--- src/rtl/serial_carry_adder_pkg.sv ---
// Shared types and helpers for serial_carry_adder: FSM state encoding and
// digit-counter width calculation.
package serial_carry_adder_pkg;

   localparam logic [1:0] ST_IDLE = 2'd0;
   localparam logic [1:0] ST_RUN  = 2'd1;
   localparam logic [1:0] ST_DONE = 2'd2;

   typedef enum logic [1:0] {
      IDLE = ST_IDLE,
      RUN  = ST_RUN,
      DONE = ST_DONE
   } state_t;

   // Counter must hold 0..N-1 where N = width/digit, and is never narrower than one bit.
   function automatic int cnt_width(input int width, input int digit);
      int n;
      n = width / digit;
      return ($clog2(n) < 1) ? 1 : $clog2(n);
   endfunction

endpackage

--- src/rtl/serial_carry_adder_carry.sv ---
// carry_digit: combinational DIGIT-bit ripple of full-adder sum/carry cells.
module carry_digit #(
   parameter int DIGIT = 1
) (
   input  logic [DIGIT-1:0] x,
   input  logic [DIGIT-1:0] y,
   input  logic             ci,
   output logic [DIGIT-1:0] s,
   output logic             co
);

   logic [DIGIT:0] c_s;

   // Ripple the carry through DIGIT full-adder cells, LSB first.
   always_comb begin
      c_s    = '0;
      s      = '0;
      c_s[0] = ci;
      for (int i = 0; i < DIGIT; i++) begin
         s[i]     = x[i] ^ y[i] ^ c_s[i];
         c_s[i+1] = (x[i] & y[i]) | (c_s[i] & (x[i] ^ y[i]));
      end
      co = c_s[DIGIT];
   end

endmodule

--- src/rtl/serial_carry_adder.sv ---
// serial_carry_adder: LSB-first multi-cycle adder, DIGIT bits per clock, valid/ready on both sides.
// Optional subtract mode (adds the `sub` port) is enabled by defining SERIAL_CARRY_ADDER_SUB_EN.
module serial_carry_adder
   import serial_carry_adder_pkg::*;
#(
   parameter int WIDTH = 8,
   parameter int DIGIT = 1
) (
   input  logic             clk,
   input  logic             rst_n,
   input  logic             in_valid,
   output logic             in_ready,
   input  logic [WIDTH-1:0] a,
   input  logic [WIDTH-1:0] b,
   input  logic             cin,
`ifdef SERIAL_CARRY_ADDER_SUB_EN
   input  logic             sub,
`endif
   output logic             out_valid,
   input  logic             out_ready,
   output logic [WIDTH-1:0] sum,
   output logic             cout,
   output logic             busy
);

   localparam int N     = WIDTH / DIGIT;
   localparam int CNT_W = cnt_width(WIDTH, DIGIT);
   localparam logic [CNT_W-1:0] LAST_CNT = CNT_W'(N - 1);

   if ((WIDTH < 1) || (DIGIT < 1) || ((WIDTH % DIGIT) != 0)) begin : g_param_check
      $error("serial_carry_adder: WIDTH must be >= 1 and a multiple of DIGIT");
   end

   state_t           state_q, state_d;
   logic [WIDTH-1:0] a_q, a_d;
   logic [WIDTH-1:0] b_q, b_d;
   logic [WIDTH-1:0] sum_q, sum_d;
   logic [CNT_W-1:0] cnt_q, cnt_d;
   logic             carry_q, carry_d;
   logic             cout_q, cout_d;
   logic             sub_q, sub_d;
   logic             in_ready_q, in_ready_d;
   logic             out_valid_q, out_valid_d;
   logic             busy_q, busy_d;
   logic             sub_in_s;
   logic [DIGIT-1:0] dsum_s;
   logic             dco_s;

`ifdef SERIAL_CARRY_ADDER_SUB_EN
   assign sub_in_s = sub;
`else
   assign sub_in_s = 1'b0;
`endif

   carry_digit #(.DIGIT(DIGIT)) u_digit (
      .x  (a_q[DIGIT-1:0]),
      .y  (b_q[DIGIT-1:0]),
      .ci (carry_q),
      .s  (dsum_s),
      .co (dco_s)
   );

   // Next-state and datapath: subtract is folded in at load time (invert b, invert carry-in).
   always_comb begin
      state_d     = state_q;
      a_d         = a_q;
      b_d         = b_q;
      sum_d       = sum_q;
      cnt_d       = cnt_q;
      carry_d     = carry_q;
      cout_d      = cout_q;
      sub_d       = sub_q;
      in_ready_d  = in_ready_q;
      out_valid_d = out_valid_q;
      busy_d      = busy_q;
      case (state_q)
         IDLE: begin
            if (in_valid) begin
               a_d        = a;
               b_d        = sub_in_s ? ~b : b;
               carry_d    = cin ^ sub_in_s;
               sub_d      = sub_in_s;
               cnt_d      = '0;
               state_d    = RUN;
               in_ready_d = 1'b0;
               busy_d     = 1'b1;
            end else begin
               state_d    = IDLE;
            end
         end
         RUN: begin
            a_d     = a_q >> DIGIT;
            b_d     = b_q >> DIGIT;
            carry_d = dco_s;
            sum_d   = (sum_q >> DIGIT) | (WIDTH'(dsum_s) << (WIDTH - DIGIT));
            cnt_d   = cnt_q + CNT_W'(1);
            if (cnt_q == LAST_CNT) begin
               state_d     = DONE;
               out_valid_d = 1'b1;
               cout_d      = dco_s ^ sub_q;
            end else begin
               state_d     = RUN;
            end
         end
         DONE: begin
            if (out_ready) begin
               state_d     = IDLE;
               out_valid_d = 1'b0;
               busy_d      = 1'b0;
               in_ready_d  = 1'b1;
            end else begin
               state_d     = DONE;
            end
         end
         default: begin
            state_d     = IDLE;
            out_valid_d = 1'b0;
            busy_d      = 1'b0;
            in_ready_d  = 1'b1;
         end
      endcase
   end

   // State and output registers with synchronous active-low reset.
   always_ff @(posedge clk) begin
      if (!rst_n) begin
         state_q     <= IDLE;
         a_q         <= '0;
         b_q         <= '0;
         sum_q       <= '0;
         cnt_q       <= '0;
         carry_q     <= 1'b0;
         cout_q      <= 1'b0;
         sub_q       <= 1'b0;
         in_ready_q  <= 1'b1;
         out_valid_q <= 1'b0;
         busy_q      <= 1'b0;
      end else begin
         state_q     <= state_d;
         a_q         <= a_d;
         b_q         <= b_d;
         sum_q       <= sum_d;
         cnt_q       <= cnt_d;
         carry_q     <= carry_d;
         cout_q      <= cout_d;
         sub_q       <= sub_d;
         in_ready_q  <= in_ready_d;
         out_valid_q <= out_valid_d;
         busy_q      <= busy_d;
      end
   end

   assign in_ready  = in_ready_q;
   assign out_valid = out_valid_q;
   assign busy      = busy_q;
   assign sum       = sum_q;
   assign cout      = cout_q;

endmodule

--- config.mk ---
export PLATFORM = asap7
export DESIGN_NAME = serial_carry_adder
export DESIGN_NICKNAME = d
export VERILOG_FILES = /design/src/rtl/serial_carry_adder_pkg.sv /design/src/rtl/serial_carry_adder_carry.sv /design/src/rtl/serial_carry_adder.sv
export SDC_FILE = /design/constraint.sdc
export NUM_CORES = 1
export LEC_CHECK = 0
export ABC_AREA = 1
export BUFFER_PORTS_ARGS = -buffer_cell BUFx2_ASAP7_75t_R
export CORE_MARGIN = 1.5
export CORE_UTILIZATION = 55
export CORNER = TC
export CTS_CLUSTER_DIAMETER = 20
export DETAILED_ROUTE_END_ITERATION = 10
export PLACE_DENSITY = 0.88
export SETUP_SLACK_MARGIN = 10.0
export SYNTH_ARGS = -nofsm -noshare
export SYNTH_HDL_FRONTEND = slang
export SYNTH_SLANG_ARGS = --single-unit
export TNS_END_PERCENT = 50
--- constraint.sdc ---
# times in ps, capacitances in fF
create_clock -name clk -period 280 [get_ports clk]
set_clock_uncertainty 5 [all_clocks]
set_input_delay 56 -clock clk [delete_from_list [all_inputs] [get_ports clk]]
set_output_delay 56 -clock clk [all_outputs]
set_load 1 [all_outputs]
--- asap7_excerpts/config.mk ---
# From asap7/config.mk (excerpt)
# A value set with ?= is a default, which the design's own settings replace.
export DONT_USE_CELLS          = *x1p*_ASAP7* *xp*_ASAP7*
export DONT_USE_CELLS          += SDF* ICG*
export PLACE_DENSITY ?= 0.60
export MIN_ROUTING_LAYER       ?= M2
export MIN_CLK_ROUTING_LAYER   ?= M4
export MAX_ROUTING_LAYER       ?= M7
--- asap7_excerpts/tech.lef ---
# From asap7/lef/asap7_tech_1x_201209.lef (excerpt)
LAYER M1
  TYPE ROUTING ;
  DIRECTION VERTICAL ;
  PITCH 0.036 ;
  WIDTH 0.018 ;
END M1
LAYER M2
  TYPE ROUTING ;
  DIRECTION HORIZONTAL ;
  WIDTH 0.018 ;
  PITCH 0.045 0.036 ;
END M2
LAYER M3
  TYPE ROUTING ;
  DIRECTION VERTICAL ;
  PITCH 0.036 ;
  WIDTH 0.018 ;
END M3
LAYER M4
  TYPE ROUTING ;
  DIRECTION HORIZONTAL ;
  PITCH 0.048 ;
  WIDTH 0.024 ;
END M4
LAYER M5
  TYPE ROUTING ;
  DIRECTION VERTICAL ;
  PITCH 0.048 ;
  WIDTH 0.024 ;
END M5
LAYER M6
  TYPE ROUTING ;
  DIRECTION HORIZONTAL ;
  PITCH 0.064 ;
  WIDTH 0.032 ;
END M6
LAYER M7
  TYPE ROUTING ;
  DIRECTION VERTICAL ;
  PITCH 0.064 ;
  WIDTH 0.032 ;
  TYPE ROUTING ;
  DIRECTION VERTICAL ;
END M7
# From asap7/lef/asap7sc7p5t_28_R_1x_220121a.lef (excerpt)
SITE asap7sc7p5t
  CLASS CORE ;
  SIZE 0.054 BY 0.270 ;
END asap7sc7p5t
--- asap7_excerpts/setRC.tcl ---
# From asap7/setRC.tcl (excerpt)
# Resistance in kohm and capacitance in fF, per um of wire. Final timing uses extracted values instead.
set_layer_rc -layer M2 -resistance 4.62311E-02 -capacitance 1.84542E-01
set_layer_rc -layer M3 -resistance 3.63251E-02 -capacitance 1.53955E-01
set_layer_rc -layer M4 -resistance 2.03083E-02 -capacitance 1.89434E-01
set_layer_rc -layer M5 -resistance 1.93005E-02 -capacitance 1.71593E-01
set_layer_rc -layer M6 -resistance 1.18619E-02 -capacitance 1.76146E-01
set_layer_rc -layer M7 -resistance 1.25311E-02 -capacitance 1.47030E-01
set_wire_rc -signal -resistance 3.23151E-02 -capacitance 1.73323E-01
set_wire_rc -clock -resistance 5.13971E-02 -capacitance 1.44549E-01
--- asap7_excerpts/cells.lib ---
/* Parts of the Liberty data used for synthesis and timing (excerpt, values as in the source). It
   holds, for a selection of cell families, the type with the most instances after synthesis of run
   1. Some cells of the worst setup path after layout of run 1 are included. Delay tables are given
   for some arcs of that path. Units and nominal conditions, the same in each file, are given once.
   Other cells, attributes and tables are omitted. */
/* asap7/lib/NLDM/asap7sc7p5t_INVBUF_RVT_TT_nldm_220122.lib.gz */
library (asap7sc7p5t_INVBUF_RVT_TT_nldm_211120) {
  delay_model : table_lookup;
  capacitive_load_unit (1,ff);
  leakage_power_unit : "1pW";
  time_unit : "1ps";
  voltage_unit : "1V";
  nom_temperature : 25;
  nom_voltage : 0.7;
  operating_conditions (PVT_0P7V_25C) {
    process : 1;
    temperature : 25;
    voltage : 0.7;
  }
  lu_table_template (delay_template_7x7_x1) {
    variable_1 : input_net_transition;
    variable_2 : total_output_net_capacitance;
  }
  cell (INVx1_ASAP7_75t_R) {
    area : 0.04374;
    leakage_power () {
      value : 51.1588;
    }
    pin (Y) {
      direction : output;
      function : "!A";
    }
    pin (A) {
      direction : input;
      capacitance : 0.619928;
    }
  }
  cell (INVx3_ASAP7_75t_R) {
    area : 0.0729;
    pin (Y) {
      direction : output;
      function : "!A";
      timing () {
        related_pin : "A";
        timing_sense : negative_unate;
        timing_type : combinational;
        cell_rise (delay_template_7x7_x1) {
          index_1 ("5, 10, 20, 40, 80, 160, 320");
          index_2 ("1.44, 2.88, 5.76, 11.52, 23.04, 46.08, 92.16");
          values ( \
            "5.67439, 7.67368, 11.4875, 19.1466, 34.3457, 64.7798, 125.608", \
            "7.34111, 9.49277, 13.3293, 20.9663, 36.239, 66.6244, 127.381", \
            "9.74644, 12.6132, 17.0909, 24.6852, 39.9343, 70.3694, 131.102", \
            "12.9711, 17.0825, 23.2044, 32.3012, 47.6313, 77.7937, 138.528", \
            "17.4145, 23.0968, 31.5099, 44.1466, 62.6598, 93.1157, 153.597", \
            "23.4806, 31.1677, 43.0006, 60.4669, 86.3194, 123.729, 184.515", \
            "31.9777, 42.3692, 58.5089, 82.7628, 118.345, 170.344, 244.917" \
          );
        }
      }
    }
    pin (A) {
      direction : input;
      capacitance : 1.76686;
    }
  }
}
/* asap7/lib/NLDM/asap7sc7p5t_SEQ_RVT_TT_nldm_220123.lib */
library (asap7sc7p5t_SEQ_RVT_TT_nldm_220123) {
  cell (DFFHQNx1_ASAP7_75t_R) {
    area : 0.2916;
    leakage_power () {
      value : 229.737;
    }
    pin (QN) {
      direction : output;
      function : "IQN";
    }
    pin (CLK) {
      direction : input;
      capacitance : 0.474736;
    }
    pin (D) {
      direction : input;
      capacitance : 0.558822;
    }
    ff (IQN,IQNN) {
      clocked_on : "CLK";
      next_state : "!D";
    }
  }
}
/* asap7/lib/NLDM/asap7sc7p5t_SIMPLE_RVT_TT_nldm_211120.lib.gz */
library (asap7sc7p5t_SIMPLE_RVT_TT_nldm_211120) {
  lu_table_template (delay_template_7x7_x1) {
    variable_1 : input_net_transition;
    variable_2 : total_output_net_capacitance;
  }
  cell (NAND2x1_ASAP7_75t_R) {
    area : 0.08748;
    leakage_power () {
      value : 91.2355;
    }
    pin (Y) {
      direction : output;
      function : "(!A) + (!B)";
      timing () {
        related_pin : "A";
        timing_sense : negative_unate;
        timing_type : combinational;
        cell_fall (delay_template_7x7_x1) {
          index_1 ("5, 10, 20, 40, 80, 160, 320");
          index_2 ("0.72, 1.44, 2.88, 5.76, 11.52, 23.04, 46.08");
          values ( \
            "7.47976, 9.5856, 13.7298, 21.9732, 38.4309, 71.3278, 137.124", \
            "8.81233, 10.9406, 15.108, 23.3538, 39.8414, 72.7334, 138.525", \
            "10.6367, 13.1409, 17.5877, 25.8649, 42.3261, 75.2554, 141.041", \
            "13.2224, 16.3091, 21.5071, 30.6774, 47.2905, 80.2345, 145.816", \
            "16.2852, 20.5129, 27.1652, 38.1793, 56.6533, 89.7456, 155.222", \
            "19.0939, 25.0875, 34.4201, 48.9438, 71.4605, 108.493, 174.931", \
            "19.7212, 28.5903, 42.0332, 62.3251, 92.2146, 137.981, 212.166" \
          );
        }
      }
    }
    pin (A) {
      direction : input;
      capacitance : 0.990183;
    }
    pin (B) {
      direction : input;
      capacitance : 0.990331;
    }
  }
}
======== Cells and area after synthesis of run 1, for the excerpt's cell types ========
cells by type
  cell                           count  area (µm²)
  NAND2x1                        41     3.587
  INVx1                          37     1.618
  DFFHQNx1                       34     9.914
  INVx3                          2      0.146
  types not in the excerpt (17)  102    11.183
  total                          216    26.448

======== Cell delays on the worst setup path of the routed design of run 1 ========
Loads are pin plus wire capacitance. Wire resistance can move a delay away from a plain table lookup.
launch
  path type ............................... register to register
  launch clock arrival .................... 50.7 ps
arc by arc
  cell      pins       edges         wire delay to the input (ps)  input slew (ps)  load capacitance (fF)  cell delay (ps)
  DFFHQNx1  CLK to QN  rise to fall  0.0                           30.9             4.93                   75.7
  INVx3     A to Y     fall to rise  0.3                           50.3             6.34                   26.2
  NOR2x2    B to Y     rise to fall  0.5                           31.3             20.01                  44.1
  NAND2x1   A to Y     fall to rise  6.6                           82.7             3.30                   46.6
  NAND2x1   A to Y     rise to fall  0.2                           51.7             1.16                   16.2
  NOR2x1    B to Y     fall to rise  0.1                           16.0             0.64                   10.9
at the end point
  arrival ................................. 278.0 ps
  data required time ...................... 315.1 ps
  path slack .............................. 37.1 ps

==> results of run 1 <==
cell usage in the layout (no fill, tap or decap):
cell	n
NOR2x2	1
INVx3	2
AOI211x1	1
BUFx10	1
NOR3x1	1
FAx1	1
AND2x2	16
NOR2x1	5
INVx1	37
OR3x1	1
BUFx3	3
BUFx2	38
NAND2x2	1
BUFx4f	1
NAND2x1	41
AND3x1	1
BUFx6f	1
DFFHQNx1	34
AO21x1	10
NAND3x1	2
OA21x2	1
OAI21x1	17
AOI21x1	34
metrics by stage:
| stage | util (%) | instance area (sq um) |
|---|---|---|
| final | 64.97 | 30.31 |
| after global routing | 64.97 | 30.31 |
| after detailed placement | 63.34 | 29.55 |
| after global placement | 63.34 | 29.55 |
| after CTS | 64.97 | 30.31 |
| after floorplan | - | 26.45 |
metal layers:
metal,GRT usage (%),routed length [um]
M4,2.876,36
M3,9.774,177
M2,11.94,164
M7,0,0
M5,1.660,16
M6,0,0
power by group through the flow:
stage	Sequential, mW	Combinational, mW	Clock [mW]
4_1_cts	0.161	0.0698	0.0910
5_1_grt	0.162	0.0734	0.0961
3_3_place_gp	0.167	0.0687	0
3_5_place_dp	0.167	0.0696	0
6_report	0.161	0.0691	0.0905
2_1_floorplan	0.167	0.0584	0
final cells by class:
type | count | area [sq um]
fillers | 282 | 16.34
clock buffers | 8 | 0.7582
flip-flops and latches | 34 | 9.914
well taps | 50 | 1.458
repair buffers | 36 | 2.741
multi-input cells | 133 | 13.68
inverters | 39 | 1.764
cells by family (layout without fill, tap and decap cells):
logic type               Yosys count  in the layout
buffers and inverters             49             83
AND/OR/NAND/NOR                   69             69
adder cells (fa/ha/maj)            1              1
flip-flops                        34             34
AO/OA/AOI/OAI                     63             63
critical path, stage by stage, from the launching register on:
cell      delay [ps]
DFFHQNx1          76
INVx3             26
NOR2x2            44
NAND2x1           47
NAND2x1           16
NOR2x1            11
how the worst max path moves through the flow:
| stage | start | endpoint | cells past startpoint |
|---|---|---|---|
| 2_1_floorplan | state_q[0] | a_q[0] | 6 |
| 3_3_place_gp | state_q[1] | cnt_q[2] | 5 |
| 3_5_place_dp | state_q[1] | cnt_q[2] | 5 |
| 4_1_cts | state_q[1] | cnt_q[2] | 5 |
| 5_1_grt | state_q[1] | cnt_q[2] | 5 |
| 6_report | state_q[1] | cnt_q[2] | 5 |
registers in the layout, summed over array words and instances, names as in the netlist:
| name | flops |
|---|---|
| cout | 1 |
| busy | 1 |
| cnt_q | 3 |
| b_q | 8 |
| state_q | 2 |
| a_q | 8 |
| in_ready | 1 |
| sum | 8 |
| out_valid | 1 |
| carry_q | 1 |
==> results.json, run 1 <==
{
  "status": "finished, final reports clean",
  "hold_violations": 0,
  "routed_wl_um": 394,
  "finalPower_mw": 0.3207,
  "final_nets": 271,
  "port_buffers": 32,
  "dieArea_sq_um": 98.68,
  "p_comb_share_pct": 21.5,
  "cts.clk_slew.worst_paths_ps": 31,
  "drtIter0Drc": 35,
  "p_clk_share_pct": 28.2,
  "synth-adder-area-share_pct": 0.7718,
  "r2r_slack_ps": 37,
  "dp_hpwl_um": 300.8,
  "area_growth_pct": 14.61,
  "min_period_ps": 242.9,
  "syn_area_per_cell_sq_um": 0.1224,
  "hp-start": "a[7]",
  "rr_worst_depth": 5,
  "wl_per_cell_um": 1.313,
  "min_path_cells": 3,
  "antennaDiodeCount": 0,
  "grt_pass1_wl_um": 692,
  "yosys_warnings": 1,
  "h-tree-depth": 2,
  "clkSinkCount": 34,
  "coreArea_sq_um": 46.66,
  "die_w_um": 9.934,
  "first_global_vias": 1606,
  "critPathRequiredTime_ps": 315,
  "ctsHoldBuffers": 0,
  "power_density_nw_per_um2": 10580,
  "ios": 33,
  "cts_resized": 0,
  "cap_violations": 0,
  "die_h_um": 9.934,
  "critPathLaunchType": "register",
  "cp.arrival_ps": 278,
  "yosysTopAreaCellShare_pct": 37.49,
  "worst_pin_slew_ps": 150.3,
  "max_freq_mhz": 4117,
  "finalSetupViolations": 0,
  "p_int_mw": 0.2265,
  "syn_inst": 216,
  "dp.cells": 292,
  "synth.net_count": 238,
  "critPathCaptureType": "register",
  "synth.distinct_cells": 21,
  "drc": 0,
  "grt_setup_unrepaired": "false",
  "worst-path-max-fanout": 18,
  "cts_setup_buffers": 0,
  "synth_compound_area_share_pct": 26.85,
  "yosys.area_share.simple_pct": 24.09,
  "fin_hold_ws_ps": 20.48,
  "num_rows": 25,
  "hp-class": "primary input to register",
  "relSlewSlack_pct": 53.02,
  "grt_overflow": 0,
  "rr_endpoint": "cnt_q[2]",
  "synthTopCellsByArea": "DFFHQNx1, AOI21x1, NAND2x1",
  "grt_max_degree": 34,
  "cts_buffers": 5,
  "gp_congestion": 0.4931,
  "synth_area_sq_um": 26.45,
  "r2r-start": "state_q[1]",
  "ir_drop_uv": 1943,
  "p_seq_share_pct": 50.3,
  "synth_comb_area_leader": "compound AO/OA/AOI/OAI gates",
  "place_ws_ps": 41.19,
  "cts_max_path_buffers": 2,
  "path_class": "register to register",
  "ys.flop_type": "DFFHQNx1",
  "drive_gt1_share_pct": 26.00,
  "async_reset_ff_share_pct": 0,
  "ys_ff_latch": 34,
  "num_vias": 1636,
  "final_cells": 300,
  "via_per_inst": 5.453,
  "slew_violations": 0,
  "yosysMostFrequentCell": "NAND2x1",
  "synth.top_cells.by_count": "NAND2x1, INVx1, AOI21x1, DFFHQNx1, OAI21x1",
  "start_util_pct": 56.69,
  "cts_tree": "built",
  "synth_xor_area_share_pct": 0,
  "sw_frac_of_total_pct": 29.37,
  "grt_usage_pct": 5.362,
  "setup_ws_ps": 37.11,
  "power.leakage_nw": 22.94,
  "drt_first_pass_iters": 2,
  "seq_area_frac_synth_pct": 37.49,
  "synth_top_area_cell": "DFFHQNx1",
  "clk_latency_ps": 52,
  "p_sw_mw": 0.09418,
  "fin_crit_sh_pct": 86.75,
  "setup_tns_ps": 0,
  "whs_endpoint": "a_q[7]",
  "cts_root_buffer": "BUFx2",
  "detail-route-antenna-nets": 0
}
(Power assumes the default switching activity.)
==> run 2: changes to the inputs <==
Settings changed: ABC_AREA 1 to default, PLACE_DENSITY 0.88 to 0.89.
==> run 2 against run 1 <==
Via count decreased by 2.2%. Sequential share of layout area increased by 3.6 points. Wire length decreased by 4.1%. Synthesized area decreased by 9.8%. Clock-buffer cell count unchanged. Maximum frequency decreased by 4.3%. Combinational power decreased by 14%. Core utilization increased by 2.4 points. Critical path type unchanged. Largest cell class unchanged. Highest routed layer unchanged.
==> results.json, run 2 <==
{
  "area_growth_pct": 14.54,
  "register_area_sq_um": 9.914,
  "yosysMostFrequentCell": "DFFHQNx1",
  "dp_hpwl_um": 280,
  "min_path_cells": 3,
  "cts_buffers": 5,
  "drt_first_pass_iters": 3,
  "fin_crit_sh_pct": 90.65,
  "grt_usage_pct": 5.362,
  "h-tree-depth": 2,
  "multi_input_area_sq_um": 11.28,
  "hold_violations": 0,
  "detail-route-antenna-nets": 0,
  "min_period_ps": 253.8,
  "cts_root_buffer": "BUFx2",
  "yosys_warnings": 1,
  "synth.net_count": 204,
  "cts_setup_buffers": 0,
  "drtIter0Drc": 46,
  "relSlewSlack_pct": 68.34,
  "die_h_um": 9.587,
  "synth_compound_area_share_pct": 29.08,
  "clk_latency_ps": 51,
  "rr_worst_depth": 5,
  "finalSetupViolations": 0,
  "setup_ws_ps": 26.17,
  "dp.cells": 252,
  "cts.clk_slew.worst_paths_ps": 29,
  "yosysTopAreaCellShare_pct": 41.54,
  "start_util_pct": 58.82,
  "gp_congestion": 0.4734,
  "r2r-start": "state_q[0]",
  "ctsHoldBuffers": 0,
  "ys.flop_type": "DFFHQNx1",
  "final_area_sq_um": 27.34,
  "coreArea_sq_um": 40.58,
  "synth-adder-area-share_pct": 0.8552,
  "final_cell_mix": "BUFx2, DFFHQNx1, INVx1",
  "clkSinkCount": 34,
  "cts_resized": 0,
  "ir_drop_uv": 3742,
  "async_reset_ff_share_pct": 0,
  "critPathLaunchType": "register",
  "ys_ff_latch": 34,
  "whs_endpoint": "state_q[1]",
  "synth_top_area_cell": "DFFHQNx1",
  "cap_violations": 0,
  "cts_tree": "built",
  "drc": 0,
  "via_per_inst": 6.154,
  "status": "finished, final reports clean",
  "die_w_um": 9.587,
  "place_ws_ps": 28.77,
  "synth.distinct_cells": 21,
  "cp.arrival_ps": 288,
  "drive_gt1_share_pct": 45.79,
  "num_vias": 1600,
  "power_density_nw_per_um2": 11340,
  "max_freq_mhz": 3940,
  "yosys.area_share.simple_pct": 17.35,
  "path_class": "register to register",
  "hp-class": "primary input to register",
  "worst-path-max-fanout": 16,
  "cts_max_path_buffers": 2,
  "final_cells": 260,
  "routed_wl_um": 378,
  "slew_violations": 0,
  "worst_pin_slew_ps": 101.3,
  "place_area_sq_um": 26.58,
  "fillers": 210,
  "grt_max_degree": 34,
  "layout_commonest_cell": "BUFx2",
  "syn_area_per_cell_sq_um": 0.1311,
  "synth_comb_area_leader": "compound AO/OA/AOI/OAI gates",
  "setup_tns_ps": 0,
  "hp-start": "out_ready",
  "power.leakage_nw": 23.06,
  "r2r_slack_ps": 26,
  "wl_per_cell_um": 1.454,
  "grt_pass1_wl_um": 622,
  "finish.utilization_pct": 67.37,
  "synth_xor_area_share_pct": 0,
  "critPathCaptureType": "register",
  "synthTopCellsByArea": "DFFHQNx1, OA211x2, OAI21x1",
  "num_rows": 23,
  "critPathRequiredTime_ps": 314,
  "syn_inst": 182,
  "first_global_vias": 1411,
  "synth.top_cells.by_count": "DFFHQNx1, INVx1, OA211x2",
  "grt_setup_unrepaired": "false",
  "dieArea_sq_um": 91.91,
  "antennaDiodeCount": 0,
  "synth_area_sq_um": 23.87,
  "rr_endpoint": "b_q[4]",
  "seq_area_frac_synth_pct": 41.54,
  "grt_overflow": 0,
  "final_nets": 235,
  "ios": 33,
  "port_buffers": 32
}
## run 2: changes by cell type after synthesis, sizes merged, moves of 2 or more
cell / before / now
AOI21: 34 / 0
NAND2: 42 / 17
OA211: 0 / 21
INV: 39 / 24
OA21: 1 / 10
AND3: 1 / 6
NOR2: 6 / 1
AND2: 16 / 20
BUF: 10 / 13
AO22: 0 / 2
NAND3: 2 / 0
## run 2: cell type report
class                      count  area share (%)
tap                           46           4.907
multi-input combinational    111           41.28
timing repair buffer          37           10.77
sequential                    34           36.27
clock buffer                   8           2.773
inverter                      24           4.000
## run 2: cells by family after synthesis
| kind of cell | after synthesis |
|---|---|
| and+or+nand+nor | 47 |
| AOI/OAI and AO/OA | 63 |
| DFF | 34 |
| adders and majority gates | 1 |
| buffers and inverters | 37 |
## run 2: critical path, stage by stage (launching register included)
cell,delay (ps)
DFFHQNx1,74
INVx4,26
NAND2x1,46
BUFx6f,39
AND2x2,24
OA211x2,25
## run 2: how the worst max path moves through the flow
| stage | slack (ps) | from | end | depth (start not counted) |
|---|---|---|---|---|
| finish | 26 | state_q[0] | b_q[4] | 5 |
| global route | 18 | state_q[0] | b_q[1] | 5 |
| CTS | 28 | state_q[0] | b_q[1] | 5 |
| detailed placement | 29 | state_q[0] | b_q[1] | 5 |
| global placement | 33 | state_q[0] | b_q[3] | 5 |
| floorplan | 69 | state_q[0] | cnt_q[0] | 5 |
## run 2: per-stage QoR
step / power (mW) / hold slack (ps)
global placement: 0.2263 / 59.94
CTS: 0.3114 / 25.57
finish: 0.3101 / 27.25
detailed placement: 0.2269 / 60.78
floorplan: 0.2175 / 58.25
global route: 0.3193 / 22.72
## run 2: where the power goes
part	internal, mW	total, mW	switching, mW
combinational	0.0317	0.0594	0.0276
clock	0.0430	0.0894	0.0464
sequential	0.155	0.161	0.00659
## run 2: per-layer routing
layer,up-vias,track usage [%],wire [um]
M7,-,0,0
M6,0,0,0
M5,0,2.300,21
M4,20,3.126,46
M3,109,8.993,158
M2,806,12.16,151
M1,665,-,-
==> run 3: changes to the inputs <==
Settings changed: PLACE_DENSITY 0.89 to 0.78.
==> run 3 against run 2 <==
Core utilization down 0.29 points. Die area unchanged. Sequential cell count unchanged. Clock-buffer cell count down 1. Final area down 0.43%. Sequential power about the same. Clock power up 11%. Wire length up 4.8%. Critical path type unchanged. Highest routed layer unchanged.
==> results.json, run 3 (synthesis gave the netlist of run 2 again) <==
{
  "via_per_inst": 6.050,
  "num_vias": 1567,
  "min_path_cells": 3,
  "drtIter0Drc": 22,
  "r2r_slack_ps": 24,
  "first_global_vias": 1515,
  "drive_gt1_share_pct": 45.54,
  "critical-path-max-stage-delay_ps": 73,
  "ir_drop_uv": 4072,
  "cts_buffers": 5,
  "worst_pin_slew_ps": 115.5,
  "gp_congestion": 0.4876,
  "clkSinkCount": 34,
  "cp.arrival_ps": 292,
  "dp_hpwl_um": 295.4,
  "cpMostUsedCell": "OA21x2",
  "drc": 0,
  "cts_resized": 0,
  "status": "finished, final reports clean",
  "dieArea_sq_um": 91.91,
  "fin_hold_ws_ps": 25.98,
  "cp_cell_sequence": "INVx4, OA21x2, OA21x2, OA21x2",
  "crit_slowest_cell": "DFFHQNx1",
  "cap_violations": 0,
  "setup_tns_ps": 0,
  "layout_commonest_cell": "BUFx2",
  "num_rows": 23,
  "finalSetupViolations": 0,
  "cts_max_path_buffers": 2,
  "worst-path-max-fanout": 19,
  "power_density_nw_per_um2": 11720,
  "cts_tree": "built",
  "ctsHoldBuffers": 0,
  "rr_worst_depth": 4,
  "m3WireLength_um": 179,
  "path_class": "register to register",
  "m4_length_um": 37,
  "ios": 33,
  "min_period_ps": 255.8,
  "final_cell_mix": "BUFx2, DFFHQNx1, INVx1",
  "grt_pass1_wl_um": 669,
  "routed_wl_um": 396,
  "rr_endpoint": "carry_q",
  "area_growth_pct": 14.05,
  "critPathCaptureType": "register",
  "hold_violations": 0,
  "final_nets": 234,
  "h-tree-depth": 2,
  "antennaDiodeCount": 0,
  "port_buffers": 32,
  "start_util_pct": 58.82,
  "grt_max_degree": 34,
  "grt_setup_unrepaired": "false",
  "cts_setup_buffers": 0,
  "cts.clk_slew.worst_paths_ps": 32,
  "max_freq_mhz": 3909,
  "grt_overflow": 0,
  "r2r-start": "state_q[0]",
  "clk_latency_ps": 52,
  "hp-class": "primary input to register",
  "detail-route-antenna-nets": 0,
  "drt_first_pass_iters": 2,
  "wl_m2_um": 159,
  "wl_per_cell_um": 1.529,
  "critPathRequiredTime_ps": 316,
  "crit_path_end": "carry_q",
  "grt_usage_pct": 5.681,
  "die_w_um": 9.587,
  "critPathLaunchType": "register",
  "die_h_um": 9.587,
  "cp-startpoint": "state_q[0]",
  "coreArea_sq_um": 40.58,
  "slew_violations": 0,
  "cts_root_buffer": "BUFx2",
  "fin_crit_sh_pct": 91.36,
  "relSlewSlack_pct": 63.90,
  "power.leakage_nw": 22.89
}
run 3: cell types whose count changed in the layout (fill, tap and decap cells not counted), sizes merged:
cell  before  now
BUF       45   43
INV       24   25
run 3: layer usage:
metal	vias to the layer above	global-route usage, %	part of all wire [%]
M1	663	-	-
M2	821	11.99	40
M5	0	2.535	4.8
M6	0	0	0
M7	-	0	0
M4	20	3.217	9.3
M3	63	10.31	45
run 3: worst max-delay path: cells and delay by family (launching register included):
kind,cells,cell delay (ps)
flops,1,73
buf+inv,1,29
compound gates,3,134
run 3: layout make-up:
type                            count  area, sq um
Clock buffer                        7       0.7727
Timing Repair Buffer               36        2.741
Sequential cell                    34        9.914
Multi-Input combinational cell    111        11.28
Fill cell                         227        13.36
Tap cell                           46        1.341
Inverter                           24        1.094
Clock inverter                      1      0.07290
run 3: metrics by stage:
stage	total power [mW]	setup WS (ps)	util, %	area [sq um]	instances
detailed placement	0.2263	24.70	65.00	26.38	251
finish	0.3191	24.20	67.09	27.22	259
CTS	0.3203	22.35	67.09	27.22	259
floorplan	0.2175	68.84	-	23.87	182
global route	0.3283	14.09	67.09	27.22	259
global placement	0.2252	30.33	65.00	26.38	251
run 3: how the worst min path moves through the flow:
stage	start	end	slack, ps
6_report	out_ready	state_q[1]	26
5_1_grt	out_ready	state_q[1]	23
3_3_place_gp	in_ready	in_ready	60
4_1_cts	out_ready	state_q[1]	24
2_1_floorplan	in_ready	in_ready	58
3_5_place_dp	in_ready	in_ready	61
run 3: power breakdown:
part | internal (mW) | total, mW | switching [mW]
clock network | 0.0494 | 0.0992 | 0.0498
logic | 0.0312 | 0.0586 | 0.0274
registers | 0.155 | 0.161 | 0.00663
total | 0.235 | 0.319 | 0.0838
